Note: the PDK is modified. The flow below ran on ASAP7 with modified .lib files, in which the cells' delays, pin capacitances and power were randomly rescaled. The results are therefore not those of the original ASAP7. The other PDK files (.lef, .gds, wire RC) are unchanged.

File: config.mk
export PLATFORM = asap7
export DESIGN_NAME = if_fetch_unit
export DESIGN_NICKNAME = d
export VERILOG_FILES = /design/src/rtl/if_fetch_unit.sv
export SDC_FILE = /design/constraint.sdc
export NUM_CORES = 1
export LEC_CHECK = 0
export BC_NLDM_LIB_FILES = /design/modified/asap7sc7p5t_AO_RVT_FF_nldm_211120.lib /design/modified/asap7sc7p5t_INVBUF_RVT_FF_nldm_220122.lib /design/modified/asap7sc7p5t_OA_RVT_FF_nldm_211120.lib /design/modified/asap7sc7p5t_SIMPLE_RVT_FF_nldm_211120.lib /design/modified/asap7sc7p5t_SEQ_RVT_FF_nldm_220123.lib
export BUFFER_PORTS_ARGS = -buffer_cell BUFx2_ASAP7_75t_R
export CAP_MARGIN = 30
export CORE_MARGIN = 1.2
export CORE_UTILIZATION = 53
export CORNER = BC
export DETAILED_ROUTE_END_ITERATION = 16
export PLACE_DENSITY = 0.81
export RECOVER_POWER = 50
export REMOVE_ABC_BUFFERS = 1
export SLEW_MARGIN = 20
export SYNTH_ARGS = -nofsm -noshare
export SYNTH_HDL_FRONTEND = slang
export SYNTH_SLANG_ARGS = --single-unit
File: constraint.sdc
# times in ps, capacitances in fF
create_clock -name clk -period 260 [get_ports clk]
set_input_delay 26 -clock clk [delete_from_list [all_inputs] [get_ports clk]]
set_output_delay 26 -clock clk [all_outputs]
set_load 5 [all_outputs]
File: src/rtl/if_fetch_unit.sv
// Instruction-fetch stage: PC sequencer, ROM chip-enable and the IF/ID pipeline register.
// Optional feature macro: FETCH_ALIGN_CHECK_EN (misaligned-fetch detection instead of target masking).
module if_fetch_unit #(
    parameter logic [31:0] RESET_PC  = 32'h0000_0000,
    parameter logic [31:0] NOP_INSTR = 32'h0000_0000
) (
    input  logic        clk,
    input  logic        rst_n,
    input  logic        stall_if,
    input  logic        stall_id,
    input  logic        flush,
    input  logic [31:0] new_pc,
    input  logic        branch_flag_i,
    input  logic [31:0] branch_target_i,
    input  logic [31:0] rom_instr_i,
    output logic        rom_ce_o,
    output logic [31:0] pc_o,
    output logic [31:0] id_pc_o,
    output logic [31:0] id_instr_o,
    output logic        id_valid_o,
    output logic        id_excp_adel_o
);

    logic        ce_reg;
    logic [31:0] pc_reg;
    logic [31:0] pc_next;
    logic [31:0] id_pc_reg;
    logic [31:0] id_instr_reg;
    logic        id_valid_reg;
    logic        id_excp_reg;

    logic [31:0] branch_target;
    logic [31:0] flush_target;
    logic        fetch_misaligned;

`ifdef FETCH_ALIGN_CHECK_EN
    // Targets pass through untouched; a misaligned PC is caught at fetch instead.
    assign branch_target    = branch_target_i;
    assign flush_target     = new_pc;
    assign fetch_misaligned = ce_reg && (pc_reg[1:0] != 2'b00);
`else
    assign branch_target    = {branch_target_i[31:2], 2'b00};
    assign flush_target     = {new_pc[31:2], 2'b00};
    assign fetch_misaligned = 1'b0;
`endif

    always_comb begin
        pc_next = pc_reg;
        if (ce_reg) begin
            if (flush) begin
                pc_next = flush_target;
            end else if (stall_if) begin
                pc_next = pc_reg;
            end else if (branch_flag_i) begin
                pc_next = branch_target;
            end else begin
                pc_next = pc_reg + 32'd4;
            end
        end
    end

    // The ROM enable rises one edge after reset release, so the first fetch is RESET_PC.
    always_ff @(posedge clk or negedge rst_n) begin
        if (!rst_n) begin
            ce_reg <= 1'b0;
            pc_reg <= RESET_PC;
        end else begin
            ce_reg <= 1'b1;
            pc_reg <= pc_next;
        end
    end

    always_ff @(posedge clk or negedge rst_n) begin
        if (!rst_n) begin
            id_pc_reg    <= 32'h0000_0000;
            id_instr_reg <= NOP_INSTR;
            id_valid_reg <= 1'b0;
            id_excp_reg  <= 1'b0;
        end else if (flush) begin
            id_pc_reg    <= 32'h0000_0000;
            id_instr_reg <= NOP_INSTR;
            id_valid_reg <= 1'b0;
            id_excp_reg  <= 1'b0;
        end else if (stall_if && !stall_id) begin
            id_pc_reg    <= 32'h0000_0000;
            id_instr_reg <= NOP_INSTR;
            id_valid_reg <= 1'b0;
            id_excp_reg  <= 1'b0;
        end else if (!stall_id) begin
            id_pc_reg <= pc_reg;
            if (fetch_misaligned) begin
                // ROM data for a misaligned address is meaningless; pass a flagged NOP to decode.
                id_instr_reg <= NOP_INSTR;
                id_valid_reg <= 1'b1;
                id_excp_reg  <= 1'b1;
            end else begin
                id_instr_reg <= rom_instr_i;
                id_valid_reg <= ce_reg;
                id_excp_reg  <= 1'b0;
            end
        end
    end

    assign rom_ce_o       = ce_reg;
    assign pc_o           = pc_reg;
    assign id_pc_o        = id_pc_reg;
    assign id_instr_o     = id_instr_reg;
    assign id_valid_o     = id_valid_reg;
    assign id_excp_adel_o = id_excp_reg;

endmodule
File: asap7_excerpts/config.mk
# From asap7/config.mk (excerpt)
# The design's config.mk overrides what is set with ?=.
export DONT_USE_CELLS          = *x1p*_ASAP7* *xp*_ASAP7*
export DONT_USE_CELLS          += SDF* ICG*
export IO_PLACER_H             ?= M4
export IO_PLACER_V             ?= M5
export PLACE_DENSITY ?= 0.60
export MIN_ROUTING_LAYER       ?= M2
export MIN_CLK_ROUTING_LAYER   ?= M4
export MAX_ROUTING_LAYER       ?= M7
File: asap7_excerpts/tech.lef
# From asap7/lef/asap7_tech_1x_201209.lef (excerpt)
LAYER M2
  TYPE ROUTING ;
  DIRECTION HORIZONTAL ;
  WIDTH 0.018 ;
  PITCH 0.045 0.036 ;
END M2
LAYER M3
  TYPE ROUTING ;
  DIRECTION VERTICAL ;
  PITCH 0.036 ;
  WIDTH 0.018 ;
END M3
LAYER M4
  TYPE ROUTING ;
  DIRECTION HORIZONTAL ;
  PITCH 0.048 ;
  WIDTH 0.024 ;
END M4
LAYER M5
  TYPE ROUTING ;
  DIRECTION VERTICAL ;
  PITCH 0.048 ;
  WIDTH 0.024 ;
END M5
LAYER M6
  TYPE ROUTING ;
  DIRECTION HORIZONTAL ;
  PITCH 0.064 ;
  WIDTH 0.032 ;
END M6
LAYER M7
  TYPE ROUTING ;
  DIRECTION VERTICAL ;
  PITCH 0.064 ;
  WIDTH 0.032 ;
  TYPE ROUTING ;
  DIRECTION VERTICAL ;
END M7
# From asap7/lef/asap7sc7p5t_28_R_1x_220121a.lef (excerpt)
SITE asap7sc7p5t
  CLASS CORE ;
  SIZE 0.054 BY 0.270 ;
END asap7sc7p5t
File: asap7_excerpts/setRC.tcl
# From asap7/setRC.tcl (excerpt)
# kohm/um and fF/um, for estimates until the routed wires are extracted.
set_layer_rc -layer M2 -resistance 4.62311E-02 -capacitance 1.84542E-01
set_layer_rc -layer M3 -resistance 3.63251E-02 -capacitance 1.53955E-01
set_layer_rc -layer M4 -resistance 2.03083E-02 -capacitance 1.89434E-01
set_layer_rc -layer M5 -resistance 1.93005E-02 -capacitance 1.71593E-01
set_layer_rc -layer M6 -resistance 1.18619E-02 -capacitance 1.76146E-01
set_layer_rc -layer M7 -resistance 1.25311E-02 -capacitance 1.47030E-01
set_wire_rc -signal -resistance 3.23151E-02 -capacitance 1.73323E-01
set_wire_rc -clock -resistance 5.13971E-02 -capacitance 1.44549E-01
File: asap7_excerpts/modified/cells.lib
/* modified .lib: these are not the original PDK's values */
/* Excerpt of the modified library that the flow read. It holds, for a selection of cell families,
   the type with the most instances after synthesis (run 1). Some cells of the worst setup path
   after synthesis (run 1) are included. Delay tables are given for some arcs of that path, cut to
   the rows and columns near its slews and loads. Where several tables fit an arc's edges, the
   slowest sets its delay; tables that set no delay on this path are left out. The other tables are
   samples, cut to their first index points. Units and nominal conditions, the same in each file,
   are given once. Other cells, attributes and tables are omitted. */
/* /design/modified/asap7sc7p5t_AO_RVT_FF_nldm_211120.lib (modified) */
library (asap7sc7p5t_AO_RVT_FF_nldm_211120) {
  delay_model : table_lookup;
  capacitive_load_unit (1,ff);
  leakage_power_unit : "1pW";
  time_unit : "1ps";
  voltage_unit : "1V";
  nom_voltage : 0.77;
  lu_table_template (delay_template_7x7_x1) {
    variable_1 : input_net_transition;
    variable_2 : total_output_net_capacitance;
  }
  power_lut_template (power_template_7x7_x1) {
    variable_1 : input_transition_time;
    variable_2 : total_output_net_capacitance;
  }
  cell (AO32x1_ASAP7_75t_R) {
    area : 0.11664;
    leakage_power () {
      value : 66.4604;
    }
    pin (Y) {
      direction : output;
      function : "(A1 * A2 * A3) + (B1 * B2)";
      internal_power () {
        related_pin : "B2";
        when : "(!A1 * !A2 * !A3 * B1)";
        rise_power (power_template_7x7_x1) {
          index_1 ("5, 10, 20");
          index_2 ("0.72, 1.44, 2.88");
          values ( \
            "0.204299, 0.211732, 0.220166", \
            "0.198486, 0.205398, 0.213768", \
            "0.192799, 0.195319, 0.204833" \
          );
        }
      }
    }
    pin (A1) {
      direction : input;
      capacitance : 0.41695;
    }
    pin (A2) {
      direction : input;
      capacitance : 0.352303;
    }
    pin (A3) {
      direction : input;
      capacitance : 0.388086;
    }
    pin (B1) {
      direction : input;
      capacitance : 0.364432;
    }
    pin (B2) {
      direction : input;
      capacitance : 0.332317;
    }
  }
  cell (AOI221x1_ASAP7_75t_R) {
    area : 0.20412;
    pin (Y) {
      direction : output;
      function : "(!A1 * !B1 * !C) + (!A1 * !B2 * !C) + (!A2 * !B1 * !C) + (!A2 * !B2 * !C)";
      timing () {
        related_pin : "B1";
        timing_sense : negative_unate;
        timing_type : combinational;
        when : "(A1 * !A2 * B2 * !C)";
        cell_rise (delay_template_7x7_x1) {
          index_1 ("10, 20, 40");
          index_2 ("0.72, 1.44, 2.88");
          values ( \
            "12.9328, 16.3604, 23.0355", \
            "15.1678, 19.0386, 25.8728", \
            "18.2977, 22.9111, 30.8751" \
          );
        }
      }
    }
    pin (A1) {
      direction : input;
      capacitance : 0.731747;
    }
    pin (A2) {
      direction : input;
      capacitance : 0.697282;
    }
    pin (B1) {
      direction : input;
      capacitance : 0.733544;
    }
    pin (B2) {
      direction : input;
      capacitance : 0.702898;
    }
    pin (C) {
      direction : input;
      capacitance : 0.715006;
    }
  }
}
/* /design/modified/asap7sc7p5t_INVBUF_RVT_FF_nldm_220122.lib (modified) */
library (asap7sc7p5t_INVBUF_RVT_FF_nldm_211120) {
  lu_table_template (delay_template_7x7_x1) {
    variable_1 : input_net_transition;
    variable_2 : total_output_net_capacitance;
  }
  power_lut_template (power_template_7x7_x1) {
    variable_1 : input_transition_time;
    variable_2 : total_output_net_capacitance;
  }
  cell (BUFx2_ASAP7_75t_R) {
    area : 0.0729;
    leakage_power () {
      value : 71.3225;
    }
    pin (Y) {
      direction : output;
      function : "A";
      timing () {
        related_pin : "A";
        timing_sense : positive_unate;
        timing_type : combinational;
        cell_rise (delay_template_7x7_x1) {
          index_1 ("5, 10");
          index_2 ("1.44, 2.88");
          values ( \
            "9.75308, 11.5108", \
            "10.925, 12.6782" \
          );
        }
      }
      internal_power () {
        related_pin : "A";
        rise_power (power_template_7x7_x1) {
          index_1 ("5, 10, 20");
          index_2 ("1.44, 2.88");
          values ( \
            "0.37401, 0.391078", \
            "0.362815, 0.377677", \
            "0.353309, 0.363693" \
          );
        }
      }
    }
    pin (A) {
      direction : input;
      capacitance : 0.577042;
    }
  }
  cell (INVx1_ASAP7_75t_R) {
    area : 0.04374;
    leakage_power () {
      value : 42.4011;
    }
    pin (Y) {
      direction : output;
      function : "!A";
      timing () {
        related_pin : "A";
        timing_sense : negative_unate;
        timing_type : combinational;
        cell_rise (delay_template_7x7_x1) {
          index_1 ("5, 10");
          index_2 ("0.72, 1.44");
          values ( \
            "6.12619, 8.45559", \
            "7.86955, 10.4392" \
          );
        }
      }
    }
    pin (A) {
      direction : input;
      capacitance : 0.629019;
    }
  }
}
/* /design/modified/asap7sc7p5t_OA_RVT_FF_nldm_211120.lib (modified) */
library (asap7sc7p5t_OA_RVT_FF_nldm_211120) {
  lu_table_template (delay_template_7x7_x1) {
    variable_1 : input_net_transition;
    variable_2 : total_output_net_capacitance;
  }
  cell (OA211x2_ASAP7_75t_R) {
    area : 0.11664;
    pin (Y) {
      direction : output;
      function : "(A1 * B * C) + (A2 * B * C)";
      timing () {
        related_pin : "A1";
        timing_sense : positive_unate;
        timing_type : combinational;
        cell_rise (delay_template_7x7_x1) {
          index_1 ("20, 40, 80");
          index_2 ("1.44, 2.88");
          values ( \
            "19.0448, 21.3586", \
            "22.6811, 25.0271", \
            "27.5112, 29.8629" \
          );
        }
      }
    }
    pin (A1) {
      direction : input;
      capacitance : 0.378816;
    }
    pin (A2) {
      direction : input;
      capacitance : 0.399293;
    }
    pin (B) {
      direction : input;
      capacitance : 0.305912;
    }
    pin (C) {
      direction : input;
      capacitance : 0.313083;
    }
  }
  cell (OA21x2_ASAP7_75t_R) {
    area : 0.10206;
    leakage_power () {
      value : 179.957;
    }
    pin (Y) {
      direction : output;
      function : "(A1 * B) + (A2 * B)";
    }
    pin (A1) {
      direction : input;
      capacitance : 0.43285;
    }
    pin (A2) {
      direction : input;
      capacitance : 0.453943;
    }
    pin (B) {
      direction : input;
      capacitance : 0.445425;
    }
  }
}
/* /design/modified/asap7sc7p5t_SIMPLE_RVT_FF_nldm_211120.lib (modified) */
library (asap7sc7p5t_SIMPLE_RVT_FF_nldm_250407) {
  lu_table_template (delay_template_7x7) {
    variable_1 : input_net_transition;
    variable_2 : total_output_net_capacitance;
  }
  cell (AND3x1_ASAP7_75t_R) {
    area : 0.08748;
    cell_leakage_power : 54.81;
    leakage_power () {
      value : 54.81;
    }
    pin (Y) {
      direction : output;
      function : "(A * B * C)";
      timing () {
        related_pin : "A";
        timing_sense : positive_unate;
        timing_type : combinational;
        cell_rise (delay_template_7x7) {
          index_1 ("5, 10");
          index_2 ("0.72, 1.44");
          values ( \
            "12.1861, 14.1667", \
            "13.1577, 15.1272" \
          );
        }
      }
    }
    pin (A) {
      direction : input;
      capacitance : 0.476925;
    }
    pin (B) {
      direction : input;
      capacitance : 0.447086;
    }
    pin (C) {
      direction : input;
      capacitance : 0.471154;
    }
  }
  cell (NAND2x1_ASAP7_75t_R) {
    area : 0.08748;
    cell_leakage_power : 87.6274;
    leakage_power () {
      value : 87.6274;
    }
    pin (Y) {
      direction : output;
      function : "(!A) + (!B)";
      timing () {
        related_pin : "A";
        timing_sense : negative_unate;
        timing_type : combinational;
        cell_rise (delay_template_7x7) {
          index_1 ("5, 10");
          index_2 ("0.72, 1.44, 2.88");
          values ( \
            "8.53043, 10.7329, 15.0142", \
            "10.3334, 12.549, 16.8595" \
          );
        }
      }
    }
    pin (A) {
      direction : input;
      capacitance : 0.949502;
    }
    pin (B) {
      direction : input;
      capacitance : 0.950884;
    }
  }
  cell (NOR2x1_ASAP7_75t_R) {
    area : 0.08748;
    cell_leakage_power : 67.8919;
    leakage_power () {
      value : 67.8919;
    }
    pin (Y) {
      direction : output;
      function : "(!A * !B)";
      timing () {
        related_pin : "A";
        timing_sense : negative_unate;
        timing_type : combinational;
        cell_rise (delay_template_7x7) {
          index_1 ("5, 10, 20");
          index_2 ("0.72, 1.44, 2.88");
          values ( \
            "6.31528, 8.07355, 11.5125", \
            "7.44964, 9.26403, 12.7202", \
            "8.91106, 11.0743, 14.9147" \
          );
        }
      }
    }
    pin (A) {
      direction : input;
      capacitance : 0.99139;
    }
    pin (B) {
      direction : input;
      capacitance : 1.00481;
    }
  }
  cell (OR3x1_ASAP7_75t_R) {
    area : 0.08748;
    cell_leakage_power : 125.956;
    leakage_power () {
      value : 125.956;
    }
    pin (Y) {
      direction : output;
      function : "(A) + (B) + (C)";
      timing () {
        related_pin : "B";
        timing_sense : positive_unate;
        timing_type : combinational;
        cell_fall (delay_template_7x7) {
          index_1 ("10, 20, 40");
          index_2 ("0.72, 1.44, 2.88");
          values ( \
            "23.9243, 26.9425, 31.9611", \
            "26.5203, 29.536, 34.5654", \
            "30.6653, 33.7802, 38.9743" \
          );
        }
      }
    }
    pin (A) {
      direction : input;
      capacitance : 0.503345;
    }
    pin (B) {
      direction : input;
      capacitance : 0.472154;
    }
    pin (C) {
      direction : input;
      capacitance : 0.497626;
    }
  }
  cell (TIEHIx1_ASAP7_75t_R) {
    area : 0.04374;
    cell_leakage_power : 0.908088;
    leakage_power () {
      value : 0.908088;
    }
    pin (H) {
      direction : output;
      function : "1";
    }
  }
  cell (XNOR2x2_ASAP7_75t_R) {
    area : 0.16038;
    cell_leakage_power : 175.976;
    leakage_power () {
      value : 175.976;
    }
    pin (Y) {
      direction : output;
      function : "(A * B) + (!A * !B)";
      timing () {
        related_pin : "A";
        timing_sense : non_unate;
        timing_type : combinational;
        cell_rise (delay_template_7x7) {
          index_1 ("5, 10, 20");
          index_2 ("1.44, 2.88");
          values ( \
            "17.8324, 19.7823", \
            "18.826, 20.7806", \
            "20.5651, 22.5172" \
          );
        }
      }
    }
    pin (A) {
      direction : input;
      capacitance : 0.790035;
    }
    pin (B) {
      direction : input;
      capacitance : 0.740468;
    }
  }
}
/* /design/modified/asap7sc7p5t_SEQ_RVT_FF_nldm_220123.lib (modified) */
library (asap7sc7p5t_SEQ_RVT_FF_nldm_220123) {
  lu_table_template (delay_template_7x7) {
    variable_1 : input_net_transition;
    variable_2 : total_output_net_capacitance;
  }
  power_lut_template (passive_power_template_7x1) {
    variable_1 : input_transition_time;
  }
  cell (DFFASRHQNx1_ASAP7_75t_R) {
    area : 0.37908;
    leakage_power () {
      value : 160.164;
    }
    pin (QN) {
      direction : output;
      function : "IQN";
      timing () {
        related_pin : "CLK";
        timing_sense : non_unate;
        timing_type : rising_edge;
        cell_fall (delay_template_7x7) {
          index_1 ("5, 10, 20");
          index_2 ("2.88, 5.76");
          values ( \
            "54.2377, 65.4123", \
            "56.0216, 67.1929", \
            "59.275, 70.4468" \
          );
        }
      }
    }
    pin (CLK) {
      direction : input;
      capacitance : 0.472963;
      internal_power () {
        when : "(!D * !RESETN * !SETN * !QN)";
        rise_power (passive_power_template_7x1) {
          index_1 ("5, 10");
          values ( \
            "0.3345, 0.32966" \
          );
        }
      }
    }
    pin (D) {
      direction : input;
      capacitance : 0.586023;
    }
    pin (RESETN) {
      direction : input;
      capacitance : 0.754734;
    }
    pin (SETN) {
      direction : input;
      capacitance : 1.09459;
    }
    ff (IQN,IQNN) {
      clear : "!SETN";
      clocked_on : "CLK";
      next_state : "!D";
      preset : "!RESETN";
    }
  }
}
# results with the modified .lib
==> The excerpt's cells in the synthesized netlist (run 1) <==
{ "synth_cell_usage": {"columns": ["lib_cell", "n", "total_area_um2"], "rows": [
  ["BUFx2", 116, 8.456],
  ["INVx1", 102, 4.461],
  ["DFFASRHQNx1", 95, 36.013],
  ["AO32x1", 67, 7.815],
  ["OA21x2", 25, 2.552],
  ["OR3x1", 21, 1.837],
  ["AND3x1", 16, 1.400],
  ["OA211x2", 8, 0.933],
  ["NOR2x1", 8, 0.700],
  ["NAND2x1", 7, 0.612],
  ["XNOR2x2", 3, 0.481],
  ["AOI221x1", 1, 0.204],
  ["TIEHIx1", 1, 0.044],
  ["types not in the excerpt (20)", 129, 14.551],
  ["total", 599, 80.059]
]} }

==> Cell delays on the worst setup path before layout (run 1) <==
Ideal clock, no wire load.
{ "synth_path_start": {"path_kind": "reg2reg", "launch_clk_at_ps": 0.0} }
{ "synth_path_arcs": {"columns": ["lib_cell", "arc", "edges", "in_slew_ps", "load_fF", "arc_delay_ps"], "rows": [
  ["DFFASRHQNx1", "CLK->QN", "rise->fall", 0.0, 3.27, 54.0],
  ["OR4x2", "A->Y", "fall->fall", 33.3, 3.48, 46.8],
  ["OR3x1", "B->Y", "fall->fall", 20.8, 1.17, 28.6],
  ["BUFx3", "A->Y", "fall->fall", 12.8, 5.91, 14.5],
  ["OR4x1", "B->Y", "fall->fall", 9.9, 1.17, 31.2],
  ["AOI221x1", "B1->Y", "fall->rise", 14.9, 0.38, 12.3],
  ["OA211x2", "A1->Y", "rise->rise", 20.2, 0.58, 17.7],
  ["BUFx2", "A->Y", "rise->rise", 6.2, 0.59, 9.0]
]} }
{ "synth_capture": {"arrival_ps": 214.1, "t_required_ps": 243.3, "path_slack_ps": 29.2} }

# results with the modified .lib
==> results of run 1 <==
[worst paths after layout]
path	to	slack, ps	cells past startpoint
max in group asynchronous	id_instr_o[0]	177	2
min in group clk	pc_o[11]	5	3
worst min-delay path	id_pc_o[16]	-2	1
worst min register to register	id_pc_o[1]	51	2
worst max register to register	pc_o[29]	15	5
worst max-delay path	pc_o[29]	15	5
[worst reg2reg max path, delay by kind of cell, from the launching register on]
family / cells / stage delay, ps
AO/OA/AOI/OAI: 1 / 31
flip-flops: 1 / 56
AND/OR/NAND/NOR: 4 / 142
[power by group]
group	total (mW)	internal, mW	leakage, nW	switching [mW]
sequential	0.465	0.434	8.62	0.0309
clock	0.382	0.197	1.12	0.185
combinational	0.500	0.266	33.5	0.235
[state kept, by name, summed over array words and instances (netlist names)]
signal and count:
id_valid_o 1, pc_o 30, id_instr_o 32, rom_ce_o 1, id_pc_o 31
[cell families (layout without fill, tap and decap cells)]
group	after synthesis	in the layout	share of synthesized area [%]
buf+inv	220	362	16.4
simple gates	99	99	11.9
flops	95	95	45.0
xor+xnor	3	3	0.601
compound gates	180	180	26.1
other cells	2	99	0.109
[layout make-up]
type | count | share of cell area (%)
Timing Repair Buffer | 244 | 18.4
Multi-Input combinational cell | 282 | 31.5
Clock inverter | 4 | 0.372
Tap cell | 88 | 2.62
Tie cell | 99 | 4.42
Clock buffer | 12 | 1.27
Sequential cell | 95 | 36.8
Inverter | 102 | 4.57
[Yosys cell counts, drive strengths merged]
cell	count	area share, %
NOR3	6	1.2
TIELO	1	0.055
AND5	1	0.15
AO31	2	0.58
OA31	1	0.27
AND4	3	0.38
OR3	21	2.3
AO211	1	0.29
AO221	13	2.4
OAI21	11	1.6
BUF	118	11
AO22	8	1.3
AND2	9	0.98
AO32	67	9.8
DFFASRHQN	95	45
OR5	2	0.29
NAND2	7	0.76
TIEHI	1	0.055
AOI21	5	0.73
AOI211	3	0.66
OR4	15	2.0
OA211	8	1.2
AND3	16	1.7
OA21	25	3.2
OR2	11	1.2
XNOR2	3	0.60
AOI221	1	0.25
AO21	34	3.7
NOR2	8	0.87
INV	102	5.6
AOI22	1	0.18
[timing repair]
item                                   4_1_cts  5_1_grt
resized for setup                            0        0
hold buffers                                32        0
endpoints found under the hold margin       32        0
setup endpoints to repair                    0        0
[through the flow]
stage          total power, mW  cell area (um2)  util [%]  hold WS, ps
2_1_floorplan            0.766             75.7         -         6.39
3_3_place_gp             0.952             94.0      64.9         37.4
3_5_place_dp             0.957             94.0      64.9         37.6
4_1_cts                   1.35             98.0      67.6         2.32
5_1_grt                   1.38             97.9      67.5         1.62
6_report                  1.35             97.9      67.5        -1.73
[layer usage]
layer	track usage (%)	vias to the layer above	part of all wire [%]
M7	0	-	0
M4	6.41	122	18
M5	5.01	0	6.5
M6	0	0	0
M1	-	2401	-
M2	22.6	3536	30
M3	21.2	664	46
==> impl_results.md, run 1 <==
- IR drop worst, VDD: around 4300 uV
- Clock transition at path regs: 16 ps
- CP Capture Type: flop
- Global Route Usage Sum: between 10% and 20%
- Final period utilization: about 94%
- R2R Path Start: pc_o[7]
- Rel. slew slack: between 50% and 60%
- Global-route wire length before repair: 3.05 mm
- Static leakage: around 43 nW
- Die W: ~15 um
- Pins Over Slew Limit: 0
- Rows: 44
- Power per cell area: 13800 nW/um2
- WL final: 2.01 mm
- Routed wire per std cell: ~2.2 um
- Sequential area share after synthesis: between 40% and 50%
- Setup violators final: 0
- M3 routed WL: 922 um
- CTS Buf Count: 9
- Skew final: about 2.6 ps
- # Max-Cap Violations: 0
- CTS tree: done
- CP peak stage delay: 56 ps
- Crit path buf inv count: 0
- Register area: 36.0 um2
- Initial Utilization: 55.2%
- Vias/cell: 7.26
- PortBufs: 193
- Yosys warning count: 1
- Final nets: around 940
- Hpwl dp: about 1.5 mm
- Largest net degree at the start of global routing: 97
- Fill cells: 767
- Netlist cell types: 33
- Layout cell share with drive strength beyond 1: between 30% and 40%
- Seq cells post-synth: between 90 and 100
- Max H-tree Level: 3
- Sink Count: 95
- Drt pass-1 iters: 4
- Clk root buf: BUFx4
- Slowest stage cell, crit path: DFFASRHQNx1
- Worst-case clock buffer depth: 2
- Period minus WS final: roughly 240 ps
- Worst hold slack: -1.73 ps
- WL M2: roughly 600 um
- CORE AREA: 145 um2
- Ports: between 200 and 250
- Non-Filler Instances: ~900
- Multi-input logic area: approximately 31 um2
- Outcome: finished, violations left
- Crit path kind: reg -> reg
- Skew-Pair Late Insertion Delay: between 30 and 40 ps
- Setup bufs post-CTS: 0
- Fin worst setup slack: roughly 15 ps
- Vias in the first global route: about 6200
- Final GP Congestion: just under 0.6
- CP Max Fanout: 7
- RSZ-0062 raised after global routing: no
- Final Hold Fails: 5
- DR iter-0 viols: 210
- Routed Antenna Nets: 0
- Worst min path class: in -> async
- Dpl ws: 22.0 ps
- Routed length on M4: 356 um
- DRC viols: 0
- Die area: roughly 220 um2
- Placed instance count: 878
- ANT cells: 0
- Setup_tns: 0 ps
- CP required: ~280 ps
- Via count: ~6700
- Max Fclk: 4090 MHz
- Violated checks: hold timing
- Commonest non-fill, non-tap cell in the layout: BUFx2
- Worst Setup SP: pc_o[7]
- Synth Instances: around 600
- Worst Max-Slew Pin Slew: about 150 ps
- Startpoint Class: flop
- Cells along the critical path: OR4x2, OR3x1, OR4x1, AO32x1, NOR2x1
- Delay-heaviest family, CP: simple AND/OR/NAND/NOR gates
- Commonest cells after routing, fill and taps aside: BUFx2, INVx1, TIEHIx1, DFFASRHQNx1, AO32x1
- Post-Syn Area: about 80 um2
- Syn avg cell area: 0.134 um2
- Die Height: around 15 um
- Gr ovfl total: 0
- Synth-to-Final Area Change: 22.3%
- Crit path DAT: 266 ps
Power figures use the tool's default switching activity.
==> run 2: changes to the inputs <==
Settings changed: SETUP_SLACK_MARGIN from default to 50.0.
# results with the modified .lib
==> impl_results.md, run 2 (synthesized netlist as in run 1, its figures left out) <==
- Commonest cells after routing, fill and taps aside: BUFx2, INVx1, TIEHIx1, DFFASRHQNx1, AO32x1
- CTS Buf Count: 9 (unchanged)
- Final GP Congestion: 0.590 (unchanged)
- Largest net degree at the start of global routing: 97 (unchanged)
- Initial Utilization: 55.2% (unchanged)
- ANT cells: 0 (unchanged)
- Max reg flops: 32 (unchanged)
- CTS tree: done
- Commonest non-fill, non-tap cell in the layout: BUFx2
- RSZ-0062 raised after global routing: yes
- WL final: 2.04 mm (+1.4%)
- Startpoint Class: flop
- Int Power: 924 uW (+3.1%)
- Power per cell area: 13800 nW/um2 (+0.14%)
- Worst hold slack: -4.43 ps (-2.71 ps)
- PortBufs: 193 (unchanged)
- CORE AREA: 145 um2 (unchanged)
- Worst Max-Slew Pin Slew: 138 ps (-12.5 ps)
- Sw Pwr: 456 uW (+0.99%)
- Routed Antenna Nets: 0 (unchanged)
- Sequential Power Share: 33.4% (-1.1 points)
- Setup violators final: 0 (unchanged)
- Rows: 44 (unchanged)
- Clock transition at path regs: 16 ps (about the same)
- Crit path kind: reg -> reg
- Overall Power: 1.38 mW (+2.4%)
- Via count: 6813 (+1.3%)
- Final Hold Fails: 1 (-4)
- Outcome: finished, violations left
- Die W: 14.7 um (unchanged)
- Global-route wire length before repair: 3.09 mm (+1.3%)
- Layout cell share with drive strength beyond 1: 40.8% (+2.0 points)
- Worst Setup SP: pc_o[8]
- IR drop worst, VDD: 4290 uV (+0.29%)
- Switch share: 33.0% (-0.46 points)
- Skew-Pair Late Insertion Delay: 36 ps (about the same)
- Final nets: 957 (+2.4%)
- Rel. slew slack: 56.9% (+3.9 points)
- Skew final: 2.47 ps (-0.113 ps)
- Clk root buf: BUFx4
- CP Max Fanout: 7 (unchanged)
- Hpwl dp: 1.46 mm (unchanged)
- Gr ovfl total: 0 (unchanged)
- Vias/cell: 7.19 (-1.0%)
- Static leakage: 45.6 nW (+5.4%)
- Worst-case clock buffer depth: 2 (unchanged)
- Crit path DAT: 245 ps (-21 ps)
- Combinational share of power: 39.0% (+1.9 points)
- Max Fclk: 4450 MHz (+9.0%)
- DR iter-0 viols: 211 (+0.48%)
- Sink Count: 95 (unchanged)
- Period minus WS final: 225 ps (-20.1 ps)
- Max H-tree Level: 3 (unchanged)
- Worst min path class: in -> async
- Ports: 201 (unchanged)
- CP required: 281 ps (about the same)
- CP Capture Type: flop
- Synth-to-Final Area Change: 25.1%
- Post-Route Utilization: 69.1% (+1.5 points)
- Pins Over Slew Limit: 0 (unchanged)
- R2R Path Start: pc_o[8]
- Die Height: 14.7 um (unchanged)
- Drt pass-1 iters: 4 (unchanged)
- Routed wire per std cell: 2.15 um (-0.96%)
- Vias in the first global route: 6287 (+1.1%)
- Die area: 216 um2 (unchanged)
- Clock Power Share: 27.6% (-0.7 points)
- Global Route Usage Sum: 11.3% (+0.13 points)
- Violated checks: hold timing
- # Max-Cap Violations: 0 (unchanged)
- DRC viols: 0 (unchanged)
- Final period utilization: 86.4% (-7.7 points)
[run 2: changes by cell type in the layout (fill, tap and decap cells not counted)]
cell and change:
AND2x2 -1, AND2x4 +1, BUFx3 +20, BUFx6f +2, NOR2x1 -1, NOR2x2 +1, OR3x1 -3, OR3x2 +3
[run 2: path summary, 6_finish.rpt]
| check | endpoint | slack [ps] | cells past startpoint |
|---|---|---|---|
| max | pc_o[29] | 35 | 5 |
| min | id_pc_o[16] | -4 | 1 |
| max reg2reg | pc_o[29] | 35 | 5 |
| min reg2reg | id_pc_o[1] | 51 | 2 |
| max in group asynchronous | id_instr_o[0] | 179 | 2 |
| min in group clk | id_instr_o[1] | 5 | 3 |
[run 2: power groups by stage]
| stage | clock [mW] | combinational (mW) | sequential (mW) |
|---|---|---|---|
| after floorplan | 0 | 0.291 | 0.475 |
| after global placement | 0 | 0.478 | 0.474 |
| after global routing | 0.396 | 0.557 | 0.462 |
| final | 0.382 | 0.538 | 0.460 |
| after CTS | 0.385 | 0.521 | 0.461 |
| after detailed placement | 0 | 0.482 | 0.475 |
[run 2: cell type report]
class	instances	area, um2
tap	88	2.57
clock inverter	4	0.365
tie	99	4.33
sequential	95	36.0
clock buffer	12	1.24
timing repair buffer	266	20.1
inverter	102	4.48
fill	758	44.9
multi-input combinational	282	31.0
[run 2: layer usage]
metal,up-vias,GRT usage [%],wire [um]
M3,667,21.4,939
M2,3579,22.9,603
M1,2445,-,-
M5,0,5.01,129
M7,-,0,0
M6,0,0,0
M4,122,6.51,368
[run 2: per-stage QoR]
step / setup TNS (ps) / instances / setup slack (ps) / cell area (um2)
2_1_floorplan: -1691 / 578 / -85.3 / 75.7
3_3_place_gp: 0 / 878 / 22.7 / 94.0
3_5_place_dp: 0 / 878 / 22.0 / 94.0
4_1_cts: 0 / 936 / 34.5 / 99.1
5_1_grt: 0 / 948 / 32.3 / 100
6_report: 0 / 948 / 35.4 / 100
[run 2: repair_timing]
item                       4_1_cts  5_1_grt
hold buffers                    32        0
hold endpoints to repair        32        0
pin swaps                       19       17
setup buffers                   10       12
setup endpoints to repair       20       20
gates cloned                     0        0
resized for setup                5        0
[run 2: worst max-delay path, cell delays in order, from the launching register on]
cell	delay, ps
DFFASRHQNx1	54
OR4x2	43
OR3x2	39
OR4x1	35
AO32x1	29
NOR2x1	7
